<file path="src/rtl/rv32i_mem_pkg.sv">
// Shared definitions for the RV32I data-memory path: funct3 codes, LSU state
// encoding, default RAM size and the request legality check.
package rv32i_mem_pkg;

    localparam int MEM_SIZE_DFLT = 16384;

    localparam logic [2:0] F3_B  = 3'b000;
    localparam logic [2:0] F3_H  = 3'b001;
    localparam logic [2:0] F3_W  = 3'b010;
    localparam logic [2:0] F3_BU = 3'b100;
    localparam logic [2:0] F3_HU = 3'b101;

    typedef enum logic [1:0] {IDLE, RD, WR, RESP} lsu_state_e;

    // A request faults on an illegal funct3, a misaligned halfword/word,
    // or a word address beyond the last RAM word.
    function automatic logic is_fault(input logic        write,
                                      input logic [2:0]  funct3,
                                      input logic [31:0] addr,
                                      input int          mem_size);
        logic bad_f3;
        logic misaligned;
        logic out_of_range;
        bad_f3 = write ? !(funct3 inside {F3_B, F3_H, F3_W})
                       : !(funct3 inside {F3_B, F3_H, F3_W, F3_BU, F3_HU});
        misaligned = ((funct3 == F3_H || funct3 == F3_HU) && addr[0])
                  || (funct3 == F3_W && addr[1:0] != 2'b00);
        out_of_range = {addr[31:2], 2'b00} > 32'(mem_size - 4);
        return bad_f3 || misaligned || out_of_range;
    endfunction

endpackage

</file>
<file path="src/rtl/lsu_rmw_if.sv">
// Core-side load/store request/response channel of the LSU.
interface lsu_rmw_if;
    import rv32i_mem_pkg::*;

    logic        req_valid;
    logic        req_ready;
    logic        req_write;
    logic [2:0]  req_funct3;
    logic [31:0] req_addr;
    logic [31:0] req_wdata;
    logic        resp_valid;
    logic [31:0] resp_rdata;
    logic        resp_fault;

    modport master (
        output req_valid, req_write, req_funct3, req_addr, req_wdata,
        input  req_ready, resp_valid, resp_rdata, resp_fault
    );

    modport slave (
        input  req_valid, req_write, req_funct3, req_addr, req_wdata,
        output req_ready, resp_valid, resp_rdata, resp_fault
    );
endinterface

</file>
<file path="src/rtl/lsu_align.sv">
// Little-endian lane logic: sub-word load extraction/extension and
// sub-word store merge into a full RAM word.
module lsu_align
    import rv32i_mem_pkg::*;
(
    input  logic [2:0]  funct3,
    input  logic [1:0]  addr_lo,
    input  logic [31:0] word,
    input  logic [31:0] wdata,
    output logic [31:0] rdata_ext,
    output logic [31:0] merged
);

    logic [7:0]  byte_lane;
    logic [15:0] half_lane;

    // NOTE: every output gets a default before the case so no latch is inferred.
    always_comb begin
        byte_lane = word[{addr_lo, 3'b000} +: 8];
        half_lane = addr_lo[1] ? word[31:16] : word[15:0];
        rdata_ext = word;
        merged    = word;
        case (funct3)
            F3_B: begin
                rdata_ext = {{24{byte_lane[7]}}, byte_lane};
                merged[{addr_lo, 3'b000} +: 8] = wdata[7:0];
            end
            F3_H: begin
                rdata_ext = {{16{half_lane[15]}}, half_lane};
                merged[{addr_lo[1], 4'b0000} +: 16] = wdata[15:0];
            end
            F3_W:    merged    = wdata;
            F3_BU:   rdata_ext = {24'h0, byte_lane};
            F3_HU:   rdata_ext = {16'h0, half_lane};
            default: ;
        endcase
    end

endmodule

</file>
<file path="src/rtl/lsu_rmw.sv">
// Load/store unit: word-only RAM initiator with read-modify-write for
// byte/halfword stores and fault detection on illegal requests.
module lsu_rmw
    import rv32i_mem_pkg::*;
#(
    parameter int MEM_SIZE = MEM_SIZE_DFLT
) (
    input  logic        clk,
    input  logic        rst,
    lsu_rmw_if.slave    bus,
    output logic [31:0] mem_addr,
    output logic        mem_read,
    output logic        mem_write,
    output logic [31:0] mem_wdata,
    input  logic [31:0] mem_rdata
);

    lsu_state_e  state;
    logic        write_q;
    logic [2:0]  f3_q;
    logic [1:0]  addr_lo_q;
    logic [31:0] wdata_q;
    logic [31:0] rdata_q;
    logic        read_q;
    logic        write_en_q;
    logic        resp_valid_q;
    logic        resp_fault_q;
    logic [31:0] rdata_ext;
    logic [31:0] merged;

    lsu_align u_align (
        .funct3    (f3_q),
        .addr_lo   (addr_lo_q),
        .word      (rdata_q),
        .wdata     (wdata_q),
        .rdata_ext (rdata_ext),
        .merged    (merged)
    );

    // NOTE: sequential state uses non-blocking assignments only; reset clears
    // every register here, including the read-data and request latches.
    always_ff @(posedge clk) begin
        if (rst) begin
            state        <= IDLE;
            write_q      <= 1'b0;
            f3_q         <= 3'b000;
            addr_lo_q    <= 2'b00;
            wdata_q      <= 32'h0;
            rdata_q      <= 32'h0;
            read_q       <= 1'b0;
            write_en_q   <= 1'b0;
            resp_valid_q <= 1'b0;
            resp_fault_q <= 1'b0;
            mem_addr     <= 32'h0;
        end else begin
            case (state)
                IDLE: if (bus.req_valid) begin
                    write_q   <= bus.req_write;
                    f3_q      <= bus.req_funct3;
                    addr_lo_q <= bus.req_addr[1:0];
                    wdata_q   <= bus.req_wdata;
                    if (is_fault(bus.req_write, bus.req_funct3, bus.req_addr, MEM_SIZE)) begin
                        state        <= RESP;
                        resp_valid_q <= 1'b1;
                        resp_fault_q <= 1'b1;
                    end else if (!bus.req_write || bus.req_funct3 != F3_W) begin
                        state    <= RD;
                        read_q   <= 1'b1;
                        mem_addr <= {bus.req_addr[31:2], 2'b00};
                    end else begin
                        state      <= WR;
                        write_en_q <= 1'b1;
                        mem_addr   <= {bus.req_addr[31:2], 2'b00};
                    end
                end
                RD: begin
                    rdata_q <= mem_rdata;
                    read_q  <= 1'b0;
                    if (write_q) begin
                        state      <= WR;
                        write_en_q <= 1'b1;
                    end else begin
                        state        <= RESP;
                        resp_valid_q <= 1'b1;
                        mem_addr     <= 32'h0;
                    end
                end
                WR: begin
                    state        <= RESP;
                    write_en_q   <= 1'b0;
                    resp_valid_q <= 1'b1;
                    mem_addr     <= 32'h0;
                end
                RESP: begin
                    state        <= IDLE;
                    resp_valid_q <= 1'b0;
                    resp_fault_q <= 1'b0;
                end
                default: state <= IDLE;
            endcase
        end
    end

    // Strobes are cut by rst so an aborted WR never reaches the RAM.
    assign mem_read       = read_q && !rst;
    assign mem_write      = write_en_q && !rst;
    assign mem_wdata      = (state == WR) ? merged : 32'h0;
    assign bus.req_ready  = !rst && (state == IDLE);
    assign bus.resp_valid = resp_valid_q;
    assign bus.resp_fault = resp_fault_q;
    assign bus.resp_rdata = (state == RESP && !write_q && !resp_fault_q) ? rdata_ext : 32'h0;

endmodule

</file>
<file path="src/flat_wrapper.sv">
// flat-port wrapper written by rule: the top's interface ports become plain ports
module lsu_rmw_flat import rv32i_mem_pkg::*;
#(
    parameter int MEM_SIZE = MEM_SIZE_DFLT
)
  (clk, rst, mem_addr, mem_read, mem_write, mem_wdata, mem_rdata, bus_req_valid, bus_req_write, bus_req_funct3, bus_req_addr, bus_req_wdata, bus_req_ready, bus_resp_valid, bus_resp_rdata, bus_resp_fault);
  lsu_rmw_if bus_i ();
  input  logic clk;
  input  logic rst;
  output logic [31:0] mem_addr;
  output logic mem_read;
  output logic mem_write;
  output logic [31:0] mem_wdata;
  input  logic [31:0] mem_rdata;
  input wire logic [$bits(bus_i.req_valid)-1:0] bus_req_valid;
  input wire logic [$bits(bus_i.req_write)-1:0] bus_req_write;
  input wire logic [$bits(bus_i.req_funct3)-1:0] bus_req_funct3;
  input wire logic [$bits(bus_i.req_addr)-1:0] bus_req_addr;
  input wire logic [$bits(bus_i.req_wdata)-1:0] bus_req_wdata;
  output wire logic [$bits(bus_i.req_ready)-1:0] bus_req_ready;
  output wire logic [$bits(bus_i.resp_valid)-1:0] bus_resp_valid;
  output wire logic [$bits(bus_i.resp_rdata)-1:0] bus_resp_rdata;
  output wire logic [$bits(bus_i.resp_fault)-1:0] bus_resp_fault;
  assign bus_i.req_valid = bus_req_valid;
  assign bus_i.req_write = bus_req_write;
  assign bus_i.req_funct3 = bus_req_funct3;
  assign bus_i.req_addr = bus_req_addr;
  assign bus_i.req_wdata = bus_req_wdata;
  assign bus_req_ready = bus_i.req_ready;
  assign bus_resp_valid = bus_i.resp_valid;
  assign bus_resp_rdata = bus_i.resp_rdata;
  assign bus_resp_fault = bus_i.resp_fault;
  lsu_rmw #(.MEM_SIZE(MEM_SIZE)) u_core (.clk(clk), .rst(rst), .bus(bus_i), .mem_addr(mem_addr), .mem_read(mem_read), .mem_write(mem_write), .mem_wdata(mem_wdata), .mem_rdata(mem_rdata));
endmodule
</file>
<file path="config.mk">
export PLATFORM = ihp-sg13g2
export DESIGN_NAME = lsu_rmw_flat
export DESIGN_NICKNAME = d
export VERILOG_FILES = /design/src/rtl/rv32i_mem_pkg.sv /design/src/rtl/lsu_rmw_if.sv /design/src/rtl/lsu_align.sv /design/src/rtl/lsu_rmw.sv /design/src/flat_wrapper.sv
export SDC_FILE = /design/constraint.sdc
export NUM_CORES = 1
export LEC_CHECK = 0
export ABC_AREA = 1
export BUFFER_PORTS_ARGS = -buffer_cell sg13g2_buf_2
export CAP_MARGIN = 20
export CORE_MARGIN = 20
export CORE_UTILIZATION = 29
export DETAILED_ROUTE_END_ITERATION = 16
export PLACE_DENSITY_LB_ADDON = 0.05
export SYNTH_ARGS = -nofsm -noshare
export SYNTH_HDL_FRONTEND = slang
export SYNTH_SLANG_ARGS = --single-unit
</file>
<file path="constraint.sdc">
create_clock -name clk -period 1.4 [get_ports clk]
set_input_delay 0.14 -clock clk [delete_from_list [all_inputs] [get_ports clk]]
set_output_delay 0.14 -clock clk [all_outputs]
set_load 0.01 [all_outputs]
</file>
---- After elaboration in Yosys (flattened, before gate mapping) ----
Index checks and enable logic that the tools add are counted.
W data, S select, Z words.
cells by class
  shift operators ......................... 5
  multiplexer cells ....................... 31
  magnitude comparators ................... 1
  reductions and logical operators ........ 33
  add/sub/neg operators ................... 2
  equal/unequal tests ..................... 19
operator list
  kind                       count
  $pmux W32 S3               2
  $mux W32                   5
  $pmux W32 S4               1
  $bwmux W32                 2
  $gt A32 B14 Y1 const B     1
  $shift A16 B7 Y32 const A  1
  $shift A8 B7 Y32 const A   1
  $shiftx A16 B7 Y32         1
  $shiftx A32 B6 Y8          1
  $shiftx A8 B7 Y32          1
  $mux W16                   1
  $neg A5 Y7                 2
  $eq A3 B3 Y1 const B       4
  $mux W1                    12
  $ne A2 B2 Y1 const B       4
  $pmux W2 S4                1
  $reduce_and A4 Y1          2
  $logic_and A1 B1 Y1        7
  $eq A3 B1 Y1 const B       2
  $eq A3 B2 Y1 const B       2
  $logic_not A1 Y1           6
  $logic_not A3 Y1           2
  $mux W2                    3
  $ne A2 B1 Y1 const B       3
  14 further kinds           24
word-level totals
  output and inout bits ................... 101
  flip-flop bits (word level) ............. 108

---- Longest topological paths before layout ----
Gate-level depths: netlist (run 1).
  depth in word-level cells ............... 9
  depth in mapped cells ................... 12

---- By module ----
Synthesis (run 1) repeated with hierarchy kept, for this count alone.
second synthesis, totals
  cell total of the unflattened synthesis .. 891
  area total of the unflattened synthesis .. 11628.2 um2
by module, submodules not included
  module     instances  area an instance (um2)  sequential area each (um2)  cells each
  lsu_rmw    1          9053.9                  5192.8                      578
  lsu_align  1          2574.3                  0.0                         313

---- Worst setup path before layout (run 1) ----
OpenSTA, ideal clock, no wires.
  kind .................................... register to output
  start point ............................. register u_core.addr_lo_q[0]
  end point ............................... output port bus_resp_rdata[21]
  data required time ...................... 1260 ps
  path slack .............................. 328 ps
  arrival time ............................ 932 ps
  stages on the path, launching flop included .. 10
  buffers on the path ..................... 3
  path through ............................ dfrbpq_1 -> buf_16 -> inv_8 -> nor2_2 -> buf_4 -> nand2_2 -> nand3_1 -> a21oi_2 -> buf_8 -> a21oi_2
on the way
  cells in the longest elaborated chain, start to end .. 3
RTL lines
  what                      line                text
  start: declaration        lsu_rmw.sv:21       logic [1:0] addr_lo_q;
  start signal: assignment  lsu_rmw.sv:60       addr_lo_q <= bus.req_addr[1:0];
  $shiftx A32 B6 Y8         lsu_align.sv:19     byte_lane = word[{addr_lo, 3'b000} +: 8];
  $pmux W32 S4              lsu_align.sv:23     case (funct3)
  $mux W32                  lsu_rmw.sv:111      assign bus.resp_rdata = (state == RESP && !write_q && !resp_fault_q) ? rdata_ext : 32'h0;
  end: declaration          flat_wrapper.sv:22  output wire logic [$bits(bus_i.resp_rdata)-1:0] bus_resp_rdata;
No other way between the ends.

---- Final worst setup path (run 1) ----
  start point ............................. register u_core.addr_lo_q[1]
  end point ............................... output port bus_resp_rdata[22]
on the way
  cells in the longest elaborated chain, start to end .. 3
  elaborated cells between the ends (all ways) .. 4
  classes of those cells .................. shift (1); mux (3)
RTL lines
  what                                           line
  $shiftx A32 B6 Y8 or $mux W16 (tied branches)  lsu_align.sv:19, lsu_align.sv:20
  $pmux W32 S4 (*)                               lsu_align.sv:23
  $mux W32 (*)                                   lsu_rmw.sv:111
Mark *: on every way between the ends. The rest lies on a longest branch, timed or not.

==> impl_metrics.ini, run 1 <==
[outcome]
outcome = finished with violations
violations = max-fanout violations, negative setup slack

[route]
drt-metal2-wl_mm = 18.1
viasPerCell = 5.25
routed_wl_mm = 34.0
maxUsedRoutingLayer = Metal4
wl_per_cell_um = 28.3
route.detailed.drc = 0
ant_nets = 0
first_iter_violations = 323
vias = 6295
metal3_wirelength_mm = 15.0
firstDrtPassIters = 4
wl_metal4_um = 831

[timing]
timing.hold.ws_ns = 0.0236
rsz0062_at_grt = true
tns_ns = -1.84
fmaxAchievable_ghz = 0.683
period_needed_ns = 1.46
worst_pin_slew_ns = 0.237
fin_ws_ns = -0.0648
drv_fanout = 1
drv_slew = 0
relSlewSlack = 0.905
hold_viol_final = 0
finClkSkew_ns = 0.00248
setup_viol = 61
fin_crit_sh = 1.05

[setup_path]
r2r_cells = 12
reg2reg_setup_slack_ns = 0.10
start_kind = flop
cp-startpoint = u_core.addr_lo_q[1]
timing.rr.end = u_core.mem_addr[19]
end_kind = output pin
critPathRequiredTime_ns = 1.26
arrival_ns = 1.32
r2r_start = u_core.state[1]
worstPathMaxFanout = 8
worstSetupPathType = flop to output pin

[floorplan]
ios = 204
core-area_um2 = 37800
dieWidth_um = 236
die_h_um = 236
die_area_um2 = 55700
taps = 0
rows = 51
start_util = 0.295

[logic_synthesis]
yosysSeqAreaShare = 0.466
synth.distinct_cells = 32
ys_ff_latch = 106
ys_warn_count = 1
syn_inst = 761
synth.avg_cell_area_um2 = 14.7
synthesis.area_um2 = 11100

[cts]
path_clk_slew_ns = 0.03
root_buffer = buf_8
clk_latency_ns = 0.30
cts-htree-levels = 4
cts_buffers = 17
clockBufferDepth = 2
cts_tree = done
cts_sinks = 106

[power]
finalPower_w = 0.00978
p_leak_nw = 1440
ir_drop_uv = 5690
power.density_nw_per_um2 = 610

[hold_path]
hold_class = primary input to flop
holdPathEnd = u_core.rdata_q[8]
hp-start = mem_rdata[8]
hold_depth = 3

[placement]
dpl.hpwl_mm = 28.1
place_inst = 1103
place_area_um2 = 13800
gp_congestion = 0.525
portBuffers = 201

[finish]
diodes = 0
final_cell_mix = buf_2 (223), tiehi (106), dfrbpq_1 (99)
fin_nets = 1299
final_cells = 1200
drive_gt1_frac = 0.322
fill_cells = 2442
finalInstanceArea_um2 = 16000
final_common_cell = buf_2
synthToLayoutAreaGrowth_pct = 43.9

[global_routing]
grt_overflow = 0
grtUsageTotal = 0.0791
grt_pass1_wl_mm = 48.3
grt_start_max_net_pins = 17
first_global_vias = 6513
antenna_found_initial = 0

[job]
drv_cap = 0
## flip-flops by register name, summed over array words and instances (netlist names), 2 cells and up
register	cells
u_core.mem_addr	30
u_core.f3_q	3
u_core.rdata_q	32
u_core.addr_lo_q	2
u_core.wdata_q	32
u_core.state	2
## synthesized netlist by cell type
cell / number / area [um2]
a21oi_1: 124 / 1120
dfrbpq_1: 106 / 5190
o21ai_1: 90 / 816
inv_1: 86 / 468
nand2_1: 76 / 552
a22oi_1: 35 / 380
nor2_1: 34 / 247
buf_1: 31 / 225
nand3_1: 25 / 227
and3_1: 18 / 229
buf_2: 15 / 136
nor2b_1: 15 / 136
nand2b_1: 14 / 127
a21oi_2: 13 / 189
a221oi_1: 12 / 174
nand2b_2: 12 / 174
nor2_2: 12 / 131
buf_8: 8 / 189
nand2_2: 7 / 76.2
buf_4: 6 / 87.1
inv_2: 5 / 36.3
nand4_1: 3 / 32.7
nor2b_2: 3 / 38.1
nor3_1: 3 / 27.2
and2_1: 1 / 9.07
buf_16: 1 / 45.4
inv_8: 1 / 18.1
mux2_1: 1 / 18.1
nand3b_1: 1 / 12.7
nor3_2: 1 / 16.3
tiehi: 1 / 7.26
tielo: 1 / 7.26
## metal layers
metal,up-vias,GRT usage
Metal1,3407,-
Metal4,0,0.00118
Metal3,107,0.128
Metal2,2781,0.195
Metal5,-,0
## worst max-delay path, stage by stage (launching register included)
cell,delay (ns)
dfrbpq_2,0.21
buf_1,0.08
nand2_2,0.04
inv_2,0.03
a22oi_1,0.07
nand3_1,0.13
a21oi_2,0.13
buf_8,0.11
buf_16,0.08
a21oi_2,0.05
buf_2,0.09
## how the worst max path moves through the flow
stage               cells past startpoint                 end
floorplan                               9  bus_resp_rdata[21]
global placement                        6       mem_wdata[27]
detailed placement                      6   bus_resp_rdata[0]
CTS                                    10  bus_resp_rdata[21]
global route                            9  bus_resp_rdata[28]
finish                                 10  bus_resp_rdata[22]
## logic make-up (layout without fill, tap and decap cells)
group | after synthesis | in the layout | synth area share
AOI/OAI and AO/OA | 274 | 274 | 0.241
and+or+nand+nor | 225 | 225 | 0.182
buffers and inverters | 153 | 486 | 0.108
DFF | 106 | 106 | 0.466
other | 2 | 108 | 0.00130
muxes | 1 | 1 | 0.00163
## metrics by stage
step,setup slack (ns),util
after floorplan,0.328,-
after CTS,-0.0982,0.419
final,-0.0648,0.425
after global routing,-0.158,0.425
after global placement,0.0635,0.366
after detailed placement,0.0663,0.366
## what timing repair did
| action | CTS | global route |
|---|---|---|
| hold buffers | 28 | 0 |
| endpoints found under the setup margin | 64 | 87 |
| setup buffers | 39 | 9 |
| endpoints found under the hold margin | 28 | 0 |
| resized for setup | 86 | 24 |
| pin swaps | 22 | 19 |
## final cells by class
cell class              instances  area [um2]  share of cell area
clock buffers                  17         749              0.0467
repair buffers                371        3720               0.232
tie cells                     108         784              0.0488
flip-flops and latches        106        5210               0.324
inverters                      92         550              0.0343
multi-input cells             500        5010               0.312
clock inverters                 6        32.7             0.00204
## power breakdown
part | switching [W] | internal, W | total, W
registers | 0.000295 | 0.00463 | 0.00492
logic | 0.00120 | 0.00100 | 0.00220
clock network | 0.000932 | 0.00172 | 0.00266
total | 0.00243 | 0.00735 | 0.00978
No activity file was read; power rests on OpenSTA's default activity.
==> run 2: changes to the inputs <==
--- a/config.mk
+++ b/config.mk
@@ -14,4 +14,5 @@
 export PLACE_DENSITY_LB_ADDON = 0.05
 export SYNTH_ARGS = -nofsm -noshare
 export SYNTH_HDL_FRONTEND = slang
+export SYNTH_HIERARCHICAL = 1
 export SYNTH_SLANG_ARGS = --single-unit
==> run 2 against run 1 <==
Synthesized cell count grew 17%. Worst setup slack lost 0.041 ns. Final cell count grew 11%. Highest routed layer unchanged. Register-to-register slack gained 0.08 ns. Critical path type unchanged. The run still ends with max-fanout violations, negative setup slack unresolved. Maximum frequency shrank 2.7%. First-iteration DRC count shrank 3.7%. Worst hold slack gained 0.0089 ns. Sequential power is essentially flat.
==> impl_metrics.ini, run 2 <==
[cts]
cts-htree-levels = 4
clk_latency_ns = 0.30
cts_tree = done
cts_buffers = 17
path_clk_slew_ns = 0.03
root_buffer = buf_8
clockBufferDepth = 2
cts_sinks = 106

[logic_synthesis]
synthesis.area_um2 = 11600
synth_area_leaders = dfrbpq_1 (45%), nand2_1 (10%), nor2b_1 (7.5%)
syn_inst = 891
yosysSeqAreaShare = 0.447
synth_compound_area_frac = 0.139
synth_area_leader_cell = dfrbpq_1
synth-simple-area-share = 0.322
ys_warn_count = 5
synth_top_area_frac = 0.447
synth.distinct_cells = 27
ys_ff_latch = 106
synthMuxAreaShare = 0
synth_comb_area_leader = simple AND/OR/NAND/NOR gates
yosysMostFrequentCell = nand2_1
ys_top_cells_by_count = nand2_1 (168), dfrbpq_1 (106), inv_1 (103)
synth.avg_cell_area_um2 = 13.1
synth_xor_area_frac = 0
synthFlopType = dfrbpq_1

[timing]
fin_ws_ns = -0.106
relSlewSlack = 0.889
hold_viol_final = 0
fmaxAchievable_ghz = 0.664
timing.hold.ws_ns = 0.0325
finClkSkew_ns = 0.00521
period_needed_ns = 1.51
drv_slew = 0
rsz0062_at_grt = true
setup_viol = 64
worst_pin_slew_ns = 0.278
drv_fanout = 1
tns_ns = -3.42
fin_crit_sh = 1.08

[route]
wl_per_cell_um = 26.6
routed_wl_mm = 35.4
ant_nets = 0
firstDrtPassIters = 4
vias = 6732
viasPerCell = 5.05
route.detailed.drc = 0
first_iter_violations = 311

[setup_path]
start_kind = flop
worstPathMaxFanout = 8
critPathRequiredTime_ns = 1.26
slowest_delay_ns = 0.21
worstSetupPathType = flop to output pin
arrival_ns = 1.37
path_delay_family = simple AND/OR/NAND/NOR gates
crit_slowest_cell = dfrbpq_2
crit_chain = inv_2 > nand2_1 > buf_2 > nor2_2 > nor2_2 > nand2_2 > nand2_1 > nand3_1 > nor2b_1 > buf_2
end_kind = output pin
cp_num_buf_inv = 3

[power]
power.density_nw_per_um2 = 591
p_leak_nw = 1460
ir_drop_uv = 26200

[global_routing]
antenna_found_initial = 0
first_global_vias = 7170
grt_start_max_net_pins = 17
grt_overflow = 0
grt_pass1_wl_mm = 51.6
grtUsageTotal = 0.0799

[finish]
finalInstanceArea_um2 = 17000
synthToLayoutAreaGrowth_pct = 46.1
drive_gt1_frac = 0.324
final_cell_mix = buf_2 (231), nand2_1 (107), tiehi (106)
fill_cells = 2616
postLayoutCoreUtil = 0.433
largest_registers = u_core/rdata_q (32), u_core/wdata_q (32), u_core/mem_addr (30)
regArea_um2 = 5200
diodes = 0
final_common_cell = buf_2
multi_input_area_um2 = 5860
fin_nets = 1431

[hold_path]
hold_class = primary input to flop

[floorplan]
taps = 0
core-area_um2 = 39200
ios = 204
dieWidth_um = 240
die_h_um = 240
die_area_um2 = 57700
start_util = 0.296
rows = 52

[placement]
gp_congestion = 0.577
dpl.hpwl_mm = 28.8
place_area_um2 = 14600
portBuffers = 201

[outcome]
outcome = finished with violations
violations = max-fanout violations, negative setup slack

[job]
drv_cap = 0
==> run 2: cell count changes in the layout (fill, tap and decap cells not counted), moves of 14 or more <==
cell	previous run	this run
nand3_1	25	77
nand2_1	70	107
a21oi_2	50	8
nor2b_2	3	44
inv_1	87	102
nand2_2	13	67
a22oi_1	35	8
buf_1	94	77
nor2b_1	15	53
o21ai_1	90	73
nor3_1	1	15
==> run 2: report_power, final <==
group          internal, W  switching (W)
clock network      0.00172       0.000913
logic              0.00119        0.00127
registers          0.00462       0.000309
total              0.00754        0.00249
==> run 2: logic make-up (layout without fill, tap and decap cells) <==
| kind of cell | count (synthesis) | count (layout) |
|---|---|---|
| buf+inv | 163 | 498 |
| simple gates | 444 | 444 |
| compound gates | 176 | 176 |
| flops | 106 | 106 |
| other cells | 2 | 108 |
==> run 2: metal layers <==
metal   wire [um]  GRT usage  vias up
Metal4        712          0        0
Metal5          0          0        -
Metal2      18000      0.186     2930
Metal3      16700      0.138       86
Metal1          -          -     3716
==> run 2: what timing repair did <==
item	4_1_cts	5_1_grt
setup buffers	34	5
endpoints found under the hold margin	25	6
setup endpoints to repair	64	70
pin swaps	25	10
resized for setup	129	60
hold buffers	25	6
==> run 2: path summary, 6_finish.rpt <==
| check | from | to | slack [ns] | cells after the start |
|---|---|---|---|---|
| worst min-delay path | mem_rdata[7] | u_core/rdata_q[7] | 0.03 | 3 |
| worst min register to register | u_core/mem_addr[15] | u_core/mem_addr[15] | 0.28 | 1 |
| worst max register to register | u_core/state[0] | u_core/mem_addr[11] | 0.18 | 8 |
| worst max-delay path | u_core/f3_q[1] | mem_wdata[14] | -0.11 | 10 |
==> run 2: worst register-to-register path, stage delays in order, from the launching register on <==
cell      delay, ns
dfrbpq_1       0.21
inv_1          0.05
nor2_1         0.18
nand2_1        0.17
buf_1          0.15
buf_1          0.16
nand3_1        0.07
nand2_1        0.05
nor2_1         0.05
==> run 2: stage by stage <==
stage | setup WS (ns) | total power (W) | cells
after global routing | -0.196 | 0.0105 | 1332
final | -0.106 | 0.0100 | 1332
after floorplan | 0.300 | 0.00611 | 997
after global placement | 0.0215 | 0.00696 | 1240
after detailed placement | 0.0322 | 0.00695 | 1240
after CTS | -0.104 | 0.00999 | 1321
==> run 2: area by class of cell <==
| type | count | area share |
|---|---|---|
| multi-input cells | 620 | 0.345 |
| flip-flops and latches | 106 | 0.306 |
| repair buffers | 368 | 0.221 |
| tie cells | 108 | 0.0461 |
| clock buffers | 17 | 0.0441 |
| inverters | 107 | 0.0361 |
| clock inverters | 6 | 0.00192 |
